===== src/rtl/sberday_pkg.sv =====
// Shared defaults and FSM encoding for the logo mover.
package sberday_pkg;
   localparam int H_RES_DEF      = 640;
   localparam int V_RES_DEF      = 480;
   localparam int LOGO_SIZE_DEF  = 128;
   localparam int DEADZONE_DEF   = 256;
   localparam int STEP_SHIFT_DEF = 8;
   localparam int ADC_CENTRE     = 2048;

   typedef enum logic [1:0] {
      IDLE,
      SAMPLE,
      CALC,
      UPDATE
   } state_t;
endpackage


===== src/rtl/logo_axis_step.sv =====
// One axis: joystick deadzone, shift to pixels, then clamp (or wrap when
// LOGO_MOVER_WRAP_EN is defined) into 0..MAX.
module logo_axis_step
   import sberday_pkg::*;
#(
   parameter int W          = 10,
   parameter int MAX        = 512,
   parameter int DEADZONE   = DEADZONE_DEF,
   parameter int STEP_SHIFT = STEP_SHIFT_DEF,
   parameter bit INVERT     = 1'b0
) (
   input  logic [11:0]  sample,
   input  logic         move_en,
   input  logic [W-1:0] pos,
   output logic [W-1:0] pos_nx
);
   localparam logic signed [12:0] CTR   = 13'(ADC_CENTRE);
   localparam logic signed [12:0] DZ    = 13'(DEADZONE);
   localparam logic signed [11:0] MAX_S = 12'(MAX);
   localparam logic signed [11:0] SPAN  = 12'(MAX + 1);

   logic signed [12:0] d;
   logic signed [12:0] mag;
   logic signed [11:0] step;
   logic signed [11:0] base;
   logic signed [11:0] sum;

   always_comb begin
      d    = signed'({1'b0, sample}) - CTR;
      mag  = d[12] ? -d : d;
      step = '0;
      if (move_en && (mag > DZ)) begin
         step = 12'(d >>> STEP_SHIFT);
      end
      if (INVERT) begin
         step = -step;
      end
      base = signed'({{(12-W){1'b0}}, pos});
      sum  = base + step;
`ifdef LOGO_MOVER_WRAP_EN
      if (sum < 0) begin
         pos_nx = W'(sum + SPAN);
      end else if (sum > MAX_S) begin
         pos_nx = W'(sum - SPAN);
      end else begin
         pos_nx = W'(sum);
      end
`else
      if (sum < 0) begin
         pos_nx = '0;
      end else if (sum > MAX_S) begin
         pos_nx = W'(MAX);
      end else begin
         pos_nx = W'(sum);
      end
`endif
   end
endmodule


===== src/rtl/logo_mover.sv =====
// Moves a square logo once per frame from joystick samples.
// Define LOGO_MOVER_WRAP_EN for toroidal motion instead of clamping.
module logo_mover
   import sberday_pkg::*;
#(
   parameter int H_RES      = H_RES_DEF,
   parameter int V_RES      = V_RES_DEF,
   parameter int LOGO_SIZE  = LOGO_SIZE_DEF,
   parameter int DEADZONE   = DEADZONE_DEF,
   parameter int STEP_SHIFT = STEP_SHIFT_DEF
) (
   input  logic        clk,
   input  logic        arst,
   input  logic        v_sync,
   input  logic [11:0] joystick_data_x,
   input  logic [11:0] joystick_data_y,
   input  logic        move_en,
   input  logic        recenter,
   output logic [9:0]  pos_col,
   output logic [8:0]  pos_row,
   output logic        upd_o
);
   localparam int COL_MAX = H_RES - LOGO_SIZE;
   localparam int ROW_MAX = V_RES - LOGO_SIZE;
   localparam logic [9:0] COL_CTR = 10'(COL_MAX / 2);
   localparam logic [8:0] ROW_CTR = 9'(ROW_MAX / 2);

   state_t      state;
   state_t      state_nx;
   logic        vs_q;
   logic        tick;
   logic        pend;
   logic [11:0] smp_x;
   logic [11:0] smp_y;
   logic [9:0]  col_nx;
   logic [8:0]  row_nx;

   assign tick = vs_q & ~v_sync;

   logo_axis_step #(
      .W(10), .MAX(COL_MAX), .DEADZONE(DEADZONE),
      .STEP_SHIFT(STEP_SHIFT), .INVERT(1'b0)
   ) u_col (
      .sample(smp_x), .move_en(move_en),
      .pos(pos_col), .pos_nx(col_nx)
   );

   logo_axis_step #(
      .W(9), .MAX(ROW_MAX), .DEADZONE(DEADZONE),
      .STEP_SHIFT(STEP_SHIFT), .INVERT(1'b1)
   ) u_row (
      .sample(smp_y), .move_en(move_en),
      .pos(pos_row), .pos_nx(row_nx)
   );

   always_comb begin
      state_nx = state;
      unique case (state)
         IDLE:    if (tick) state_nx = SAMPLE;
         SAMPLE:  state_nx = CALC;
         CALC:    state_nx = UPDATE;
         UPDATE:  state_nx = IDLE;
         default: state_nx = IDLE;
      endcase
   end

   // Positions are written on the edge into UPDATE so they are visible
   // together with upd_o for the whole UPDATE cycle.
   always_ff @(posedge clk or posedge arst) begin
      if (arst) begin
         state   <= IDLE;
         vs_q    <= 1'b1;
         pend    <= 1'b0;
         upd_o   <= 1'b0;
         pos_col <= COL_CTR;
         pos_row <= ROW_CTR;
         smp_x   <= 12'(ADC_CENTRE);
         smp_y   <= 12'(ADC_CENTRE);
      end else begin
         state <= state_nx;
         vs_q  <= v_sync;
         upd_o <= (state == CALC);
         if (state == SAMPLE) begin
            smp_x <= joystick_data_x;
            smp_y <= joystick_data_y;
         end
         if (state == CALC) begin
            pos_col <= pend ? COL_CTR : col_nx;
            pos_row <= pend ? ROW_CTR : row_nx;
         end
         if (recenter) begin
            pend <= 1'b1;
         end else if (state == CALC) begin
            pend <= 1'b0;
         end
      end
   end
endmodule


===== config.mk =====
export PLATFORM = ihp-sg13g2
export DESIGN_NAME = logo_mover
export DESIGN_NICKNAME = d
export VERILOG_FILES = /design/src/rtl/sberday_pkg.sv /design/src/rtl/logo_axis_step.sv /design/src/rtl/logo_mover.sv
export SDC_FILE = /design/constraint.sdc
export NUM_CORES = 1
export LEC_CHECK = 0
export BUFFER_PORTS_ARGS = -buffer_cell sg13g2_buf_2
export CAP_MARGIN = 10
export CORE_ASPECT_RATIO = 1.25
export CORE_MARGIN = 20
export CORE_UTILIZATION = 58
export DETAILED_ROUTE_END_ITERATION = 8
export PLACE_DENSITY = 0.82
export RECOVER_POWER = 50
export SYNTH_ARGS = -nofsm -noshare
export SYNTH_HDL_FRONTEND = slang
export SYNTH_SLANG_ARGS = --single-unit

===== constraint.sdc =====
create_clock -name clk -period 2.05 [get_ports clk]
set_clock_uncertainty 0.05 [all_clocks]
set_input_delay 0.41 -clock clk [delete_from_list [all_inputs] [get_ports clk]]
set_output_delay 0.41 -clock clk [all_outputs]
set_load 0.03 [all_outputs]

### Word-level counts from Yosys, hierarchy flattened

Cells that the tools add are included.

* $add $sub $neg: 7
* magnitude comparators: 6
* equal/unequal tests: 4
* mux-type cells: 14
* bitwise logic cells: 2
* reductions and logical operators: 4

Operators with widths (number)
* 10-bit 2-to-1 mux: 3
* 9-bit 2-to-1 mux: 3
* 13-bit by 10-bit > comparator with 1-bit output (second input constant): 2
* 13-bit 2-to-1 mux: 2
* 13-bit negation: 2
* 12-bit by 12-bit subtractor with 13-bit output (second input constant): 2
* 12-bit by 1-bit less-than comparator with 1-bit output (second input constant): 2
* 12-bit 2-to-1 mux: 2
* 10-bit by 12-bit adder with 12-bit output: 1
* 11-bit by 12-bit adder with 12-bit output: 1
* 12-bit by 10-bit > comparator with 1-bit output (second input constant): 1
* 12-bit by 11-bit > comparator with 1-bit output (second input constant): 1
* 12-bit negation: 1
* 2-bit one-hot mux with 4 select lines: 1
* 2-bit equality test (second input constant): 2
* 2-bit by 1-bit equality test with 1-bit output (second input constant): 1
* 1-bit logical AND: 2
* 2-bit zero test: 1
* 1-bit 2-to-1 mux: 2
* 2-bit 2-to-1 mux: 1
* 2-bit != test (second input constant): 1
* 2-bit nonzero test: 1
* 1-bit bitwise AND: 1
* 1-bit NOT: 1

* flip-flop bits (word level): 48
* input port bits: 29
* output and inout bits: 20
* logic and storage cells: 45

### Longest topological paths before layout

Gate-level depths: netlist of the first run.

* word-level depth: 12
* depth in mapped cells: 12
* mapped depth without buffers: 9

### Hierarchy

A second synthesis of the first run with hierarchy kept.

* cell total of the unflattened synthesis: 396
* area, all modules: 6275.9 um2

Modules (own cells, without submodules)
* logo_mover: times used 1, cells an instance 136, area each 3565.3 um2, seq. area each 2351.5 um2
* logo_axis_step (u_col): times used 1, cells an instance 155, area each 1614.7 um2, seq. area each 0.0 um2
* logo_axis_step (u_row): times used 1, cells an instance 105, area each 1095.9 um2, seq. area each 0.0 um2

### Worst setup path before layout of the first run

Ideal clock, no wire load.

* path type: input-to-reg
* from: in move_en
* to: reg pos_row[4]
* setup time: 0.133 ns
* data arrival time: 1.729 ns
* required time: 1.867 ns
* setup slack: 0.138 ns
* cell stages on the path: 10
* buffers on the path: 1
* cells stage by stage: nand3b_1 -> o21ai_1 -> a21o_2 -> nand4_1 -> a21o_1 -> buf_4 -> a221oi_1 -> a22oi_1 -> o21ai_1 -> a22oi_1

* word-level cells in the longest chain between the ends: 8
* elaborated cells between the ends (all ways): 9
* classes of those cells: 2 x add/sub; 2 x order compare; 4 x mux; 1 x reduce/logical

Ends and longest elaborated chain
* from (decl): line logo_mover.sv:17 `input logic move_en,`
* 1-bit logical AND (*): line logo_axis_step.sv:32 `if (move_en && (mag > DZ)) begin`
* 12-bit 2-to-1 mux (*): line logo_axis_step.sv:32
* 12-bit negation (*): line logo_axis_step.sv:36 `step = -step;`
* 10-bit by 12-bit adder with 12-bit output (*): line logo_axis_step.sv:39 `sum = base + step;`
* 12-bit by 10-bit > comparator with 1-bit output: line logo_axis_step.sv:51 `end else if (sum > MAX_S) begin`
* 9-bit 2-to-1 mux: line logo_axis_step.sv:51
* 9-bit 2-to-1 mux (*): line logo_axis_step.sv:49 `if (sum < 0) begin`
* 9-bit 2-to-1 mux (*): line logo_mover.sv:89 `pos_row <= pend ? ROW_CTR : row_nx;`
* to (signal assigned): line logo_mover.sv:89
* to (decl): line logo_mover.sv:20 `output logic [8:0] pos_row,`

Mark *: on every way between the ends. The rest lies on a longest branch, timed or not.
A chain may end at the register's enable or synchronous reset.

### Worst setup path after layout of the first run

* from: reg smp_y[11]
* to: reg pos_row[4]

* word-level cells in the longest chain between the ends: 12
* elaborated cells between the ends (all ways): 13
* classes of those cells: 4 x add/sub; 3 x order compare; 5 x mux; 1 x reduce/logical

Ends and longest elaborated chain
* from (decl): line logo_mover.sv:34 `logic [11:0] smp_y;`
* from (signal assigned): line logo_mover.sv:78 `smp_y <= 12'(ADC_CENTRE);`
* from (signal assigned): line logo_mover.sv:85 `smp_y <= joystick_data_y;`
* 12-bit by 12-bit subtractor with 13-bit output (*): line logo_axis_step.sv:29 `d = signed'({1'b0, sample}) - CTR;`
* 13-bit negation: line logo_axis_step.sv:30 `mag = d[12] ? -d : d;`
* 13-bit 2-to-1 mux: line logo_axis_step.sv:30
* 13-bit by 10-bit > comparator with 1-bit output: line logo_axis_step.sv:32
* 1-bit logical AND: line logo_axis_step.sv:32
* 12-bit 2-to-1 mux (*): line logo_axis_step.sv:32
* 12-bit negation (*): line logo_axis_step.sv:36
* 10-bit by 12-bit adder with 12-bit output (*): line logo_axis_step.sv:39
* 12-bit by 10-bit > comparator with 1-bit output: line logo_axis_step.sv:51
* 9-bit 2-to-1 mux: line logo_axis_step.sv:51
* 9-bit 2-to-1 mux (*): line logo_axis_step.sv:49
* 9-bit 2-to-1 mux (*): line logo_mover.sv:89

Marks and branches as above.

==> flow_summary.yaml, run 1 <==
clocking:
  cts.path.max_buffers: 2
  path_clk_slew_ns: 0.05
  cts_tree: "done"
  cts_sinks: 48
  clk_latency_ns: 0.23
  cts.htree.levels: 3
  cts_root_buffer: "buf_4"
  cts_resized: 0
  cts-buffers-inserted: 9
power:
  ir_drop_v: 0.008467
  power.density_nw_per_um2: 620.3
  p_leak_nw: 219.4
  power.total_w: 0.003996
drt:
  wl_per_cell_microns: 24.12
  dr.pass1.iters: 4
  final_antenna_net_count: 0
  via_per_inst: 6.582
  drc: 0
  vias: 3054
  wl_microns: 11190
  drtIter0Drc: 217
run_status:
  status: "completed"
hold_path:
  worstHoldPathType: "reg -> reg"
global_route:
  grt_max_degree: 9
  grt_use_metal3: 0.1155
  grt_usage: 0.08151
  antenna_found_initial: 0
  grt_pass1_wl_microns: 18060
  globalRoute.totalOverflow: 0
  top_usage_layer: "Metal2"
  use_metal4: 0
  grtUsagemetal2: 0.2235
  grt_pass1_vias: 2964
sta:
  worstMarginPinSlew_ns: 0.2989
  final.min_clock_period_ns: 1.949
  setup_viol: 0
  hold-worst-slack_ns: 0.2351
  drv_fanout: 0
  fin_crit_sh: 0.9508
  hold_viol: 0
  fmaxAchievable_mhz: 513.1
  relSlewSlack: 0.8808
  maxSlewViolCount: 0
synth:
  synth.avg_cell_area_sq_um: 15.19
  synth_top_area_frac: 0.4107
  synth-xor-area-share: 0.02028
  synth_ff_type: "dfrbpq_1"
  synth_area_sq_um: 5726
  ys_ff_latch: 48
  muxShareOfSynthArea: 0.07320
  yosys_warnings: 1
  seq_area_frac_synth: 0.4107
  synth_nets: 406
  yosys.area_share.simple: 0.2725
  synth_area_leaders: "dfrbpq_1, mux2_1, o21ai_1, a21o_1, nand2_1"
  ys_types: 34
  syn_inst: 377
  synth_area_leader_cell: "dfrbpq_1"
  synth_compound_area_frac: 0.1688
  synth_comb_area_leader: "simple AND/OR/NAND/NOR gates"
finish:
  drive_gt1_frac: 0.1207
  diodes: 0
  fin_util: 0.6891
  area_growth_syn_to_layout_pct: 12.48
  nets: 495
worst_setup_path:
  rr_endpoint: "pos_row[4]"
  critPathLaunch: "smp_y[11]"
  ff2ff_setup_slack_ns: 0.10
  cp.arrival_ns: 1.99
  crit_type: "reg -> reg"
  cp-end-kind: "register"
  reg2reg_from: "smp_y[11]"
  required_ns: 2.09
  cp-endpoint: "pos_row[4]"
  r2r_cells: 11
  cp_max_fo: 7
  worstSetupStartpointType: "register"
die:
  initial_core_util: 0.6126
  ioPinCount: 49
  fp.dieW_microns: 128.9
  fp.dieArea_sq_um: 19470
  die_y_microns: 151.1
  tap_cells: 0
  num_rows: 28
  core_area_sq_um: 9348
placed_design:
  io_buffers: 48
  gp_congestion: 0.5095
  dpl.hpwl_microns: 8942
run:
  drv_cap: 0
## layer usage
metal,vias up,routed length [microns]
Metal2,1367,6185
Metal1,1573,-
Metal5,-,31
Metal3,110,4409
Metal4,4,564
## per-stage QoR
| stage | TNS [ns] | worst slack [ns] | cell area, sq um | cells |
|---|---|---|---|---|
| 2_1_floorplan | 0 | 0.1384 | 5726 | 377 |
| 3_3_place_gp | 0 | 0.04023 | 6310 | 453 |
| 3_5_place_dp | -0.05630 | -0.05630 | 6310 | 453 |
| 4_1_cts | 0 | 0.1295 | 6441 | 462 |
| 5_1_grt | -0.02831 | -0.02400 | 6441 | 464 |
| 6_report | 0 | 0.1009 | 6441 | 464 |
## cell usage in the layout, fill, tap and decap left out
master     n
buf_1     57
dfrbpq_1  48
buf_2     41
o21ai_1   34
nand2_1   30
nor2_1    24
mux2_1    22
a21o_1    20
inv_1     19
nand3_1   19
nand4_1   16
a21oi_1   15
a22oi_1   14
nand2b_1  12
nor3_1    12
and2_1    11
or2_1     11
buf_4      9
a221oi_1   7
or3_1      5
nand3b_1   5
nor4_1     5
xor2_1     4
or4_1      4
and3_1     4
xnor2_1    4
and4_1     3
nor2b_1    3
inv_2      1
nor3_2     1
and4_2     1
a21o_2     1
or2_2      1
mux2_2     1
## worst max-delay path: stages (launching register included)
cell	delay (ns)
dfrbpq_1	0.20
buf_1	0.14
and3_1	0.13
or3_1	0.15
a22oi_1	0.14
nand4_1	0.17
a21o_1	0.16
a221oi_1	0.20
a22oi_1	0.12
buf_2	0.12
o21ai_1	0.12
a22oi_1	0.11
## report_power, final
group / switching, W / total (W) / internal (W)
combinational: 0.000880 / 0.00160 / 0.000719
clock: 0.000201 / 0.000362 / 0.000162
sequential: 0.000231 / 0.00203 / 0.00180
## registers in the layout (all words and copies together), names as in the netlist
name,count
pos_row,9
state,2
pos_col,10
smp_y,12
smp_x,12
vs_q,1
upd_o,1
pend,1
## Yosys cell counts, types with 3 or more instances
master / instances
nand4_1: 16
a21o_1: 20
inv_1: 19
buf_1: 7
nand2_1: 30
or4_1: 4
nor2_1: 24
and3_1: 4
nand2b_1: 12
dfrbpq_1: 48
a22oi_1: 14
a21oi_1: 15
nor4_1: 5
xnor2_1: 4
or3_1: 5
and4_1: 3
buf_4: 6
a221oi_1: 7
mux2_1: 22
nand3b_1: 5
nor2b_1: 3
xor2_1: 4
nand3_1: 19
nor3_1: 12
and2_1: 11
or2_1: 11
o21ai_1: 34
buf_2: 7
## cell families (layout without fill, tap and decap cells)
| logic type | Yosys count | count (layout) |
|---|---|---|
| simple gates | 167 | 167 |
| compound gates | 91 | 91 |
| flops | 48 | 48 |
| buf+inv | 40 | 127 |
| mux | 23 | 23 |
| xor+xnor | 8 | 8 |
## how the worst min path moves through the flow
stage,from,to,slack (ns),cells past startpoint
global placement,state[0],state[0],0.20,1
CTS,state[0],state[0],0.24,1
finish,state[0],state[0],0.24,1
detailed placement,state[0],state[0],0.22,1
floorplan,state[0],state[0],0.19,1
global route,joystick_data_y[11],smp_y[11],0.24,2
## cell type report
cell class,count,area [sq um]
multi-input cells,289,3063
flip-flops and latches,48,2351
inverters,20,110.7
clock buffers,9,130.6
fillers,437,2907
repair buffers,98,785.6
## timing repair
item,in CTS,in global routing
setup buffers,0,2
hold buffers,0,0
setup endpoints to repair,0,2
endpoints found under the hold margin,0,0
Power figures use the tool's default switching activity.
==> run 2: changes to the inputs <==
- ABC_AREA: not set -> 1
- CELL_PAD_IN_SITES_DETAIL_PLACEMENT: not set -> 1
- CELL_PAD_IN_SITES_GLOBAL_PLACEMENT: not set -> 2
- CORE_UTILIZATION: 58 -> 36
- PLACE_DENSITY: 0.82 -> not set
- PLACE_DENSITY_LB_ADDON: not set -> 0.1
==> run 2 against run 1 <==
Effect of this change:
- routed wire length down 3.4%
- register-to-register slack about the same
- first-iteration DRC count decreased by 66%
- synthesized cell count decreased by 6.4%
- cell count rose by 4.5%
- critical path depth increased by 11
- worst setup slack got worse by 0.047 ns
- clock power is essentially flat
- maximum frequency down 2.3%
- power is 14% higher
- largest power group is now combinational logic
==> flow_summary.yaml, run 2 <==
run_status:
  status: "completed"
power:
  switching_power_w: 0.001568
  ir_drop_v: 0.005923
  pwr-share-comb: 0.470
  power_frac_seq: 0.450
  clock_power_share: 0.080
  sw_frac_of_total: 0.3452
  p_leak_nw: 435.1
  power.density_nw_per_um2: 708.6
  internal-power_w: 0.002975
worst_setup_path:
  worstSetupStartpointType: "primary input"
  cp_max_fo: 4
  required_ns: 2.10
  critPathMaxStageDelay_ns: 0.13
  cp_num_buf_inv: 5
  cp-end-kind: "register"
  worst-path-stages: 22
  worstPathCellList: "buf_2 -> buf_2 -> nor2b_2 -> inv_2 -> nor2b_2 -> nand3b_1 -> nand2_1 -> nand2_2 -> nand2_2 -> nand2_2 -> nand3_1 -> nand3_1 -> nand3_1 -> buf_1 -> nor2b_2 -> nand2_2 -> a21oi_2 -> nand2_2 -> nand2_2 -> buf_1 -> nor2_1 -> o21ai_1"
  r2r_cells: 18
  crit_slowest_cell: "nor2b_2"
  cp.arrival_ns: 2.05
  crit_type: "in -> reg"
  crit_family: "simple AND/OR/NAND/NOR gates"
  cpMostUsedCell: "nand2_2"
drt:
  wl_per_cell_microns: 22.28
  drtIter0Drc: 73
  wl_metal4_microns: 40
  wl_microns: 10810
  final_antenna_net_count: 0
  via_per_inst: 5.196
  wl_metal2_microns: 6370
  vias: 2520
  dr.pass1.iters: 4
  drc: 0
  dr_wl_metal3_microns: 4394
finish:
  drive_gt1_frac: 0.2784
  regArea_sq_um: 2373
  layout_commonest_cell: "buf_1"
  area_growth_syn_to_layout_pct: 25.36
  multi_input_area_sq_um: 2616
  design_area_sq_um: 6412
  reg_top3: "smp_x: 12 flops, smp_y: 12 flops, pos_col: 10 flops"
  instances_no_fill: 485
  nets: 516
  fin_util: 0.4703
  diodes: 0
  nFillCells: 1009
  final_cell_mix: "buf_1, nand2_1, buf_2"
global_route:
  grt_pass1_vias: 2758
  antenna_found_initial: 0
  globalRoute.totalOverflow: 0
  grt_max_degree: 9
  grt_usage: 0.05955
  grt_pass1_wl_microns: 17500
clocking:
  cts_root_buffer: "buf_4"
  cts.htree.levels: 3
  cts_sinks: 48
  cts-buffers-inserted: 9
  clk_latency_ns: 0.23
  cts_tree: "done"
  path_clk_slew_ns: 0.04
  ctsHoldBuffers: 0
  cts.path.max_buffers: 2
synth:
  ys_types: 25
  synth.avg_cell_area_sq_um: 14.49
  synth_ff_type: "dfrbpq_1"
  syn_inst: 353
  synth_nets: 382
  yosys_warnings: 1
  seq_area_frac_synth: 0.4597
  ys_ff_latch: 48
  synth_area_leaders: "dfrbpq_1, nand2_1, mux2_1, nand3_1, nor2_1"
  synth_area_sq_um: 5115
  synth_area_leader_cell: "dfrbpq_1"
  yosysMostFrequentCell: "nand2_1"
  ys_top_cells_by_count: "nand2_1, dfrbpq_1, inv_1"
  synth_top_area_frac: 0.4597
die:
  die_y_microns: 173.3
  initial_core_util: 0.3752
  tap_cells: 0
  fp.dieW_microns: 146.6
  fp.dieArea_sq_um: 25400
  core_area_sq_um: 13630
  num_rows: 34
  ioPinCount: 49
sta:
  worstMarginPinSlew_ns: 0.2591
  fin_crit_sh: 0.9735
  drv_fanout: 0
  relSlewSlack: 0.8967
  setup_viol: 0
  rsz0062_at_grt: "yes"
  hold_viol: 0
  fmaxAchievable_mhz: 501.1
  final.min_clock_period_ns: 1.996
  maxSlewViolCount: 0
hold_path:
  worstHoldPathType: "reg -> reg"
  holdPathStages: 1
placed_design:
  io_buffers: 48
  gp_congestion: 0.5173
  placed_cells_incl_taps: 450
  dpl.hpwl_microns: 8523
  place_area_sq_um: 5928
run:
  drv_cap: 0
[run 2: cell type report]
type | count | share of cell area
timing repair buffer | 128 | 0.1641
multi-input combinational | 260 | 0.4080
sequential | 48 | 0.3701
inverter | 40 | 0.03735
clock buffer | 9 | 0.02037
[run 2: per-layer routing]
layer / GRT usage / part of all wire / up-vias
Metal4: 0 / 0.0037 / 0
Metal3: 0.08785 / 0.41 / 8
Metal2: 0.1585 / 0.59 / 1084
Metal5: 0 / 0 / -
Metal1: - / - / 1428
[run 2: logic make-up (layout without fill, tap and decap cells)]
| group | after synthesis | after routing | synth area share |
|---|---|---|---|
| simple gates | 193 | 193 | 0.3154 |
| flops | 48 | 48 | 0.4597 |
| buf+inv | 45 | 177 | 0.05108 |
| compound gates | 28 | 28 | 0.05037 |
| xor+xnor | 21 | 21 | 0.05960 |
| mux | 18 | 18 | 0.06385 |
[run 2: power by group through the flow]
stage	Combinational [W]	Sequential, W	Clock [W]
3_5_place_dp	0.00195	0.00205	0
5_1_grt	0.00240	0.00208	0.000413
3_3_place_gp	0.00191	0.00203	0
6_report	0.00214	0.00204	0.000363
2_1_floorplan	0.00127	0.00207	0
4_1_cts	0.00195	0.00203	0.000379
[run 2: timing repair]
action,4_1_cts,5_1_grt
setup buffers,0,26
gates resized for setup,0,52
setup endpoints to repair,0,19
[run 2: worst paths after layout]
| path | startpoint | slack, ns | end |
|---|---|---|---|
| worst min-delay path | state[0] | 0.23 | state[0] |
| max in group asynchronous | arst | 1.02 | smp_x[2] |
| worst min register to register | state[0] | 0.23 | state[0] |
| worst max register to register | smp_y[9] | 0.10 | pos_row[6] |
| min in group asynchronous | arst | 0.51 | pos_row[3] |
| worst max-delay path | move_en | 0.05 | pos_row[6] |
[run 2: per-stage QoR]
step           hold slack, ns  setup TNS, ns  setup WS [ns]  total power (W)
2_1_floorplan          0.1898              0         0.1660         0.003341
3_3_place_gp           0.2017        -0.8080        -0.1204         0.003940
3_5_place_dp           0.2149         -1.790        -0.1803         0.003992
4_1_cts                0.2274              0        0.04604         0.004359
5_1_grt                0.2405         -1.233        -0.1133         0.004892
6_report               0.2278              0        0.05435         0.004544
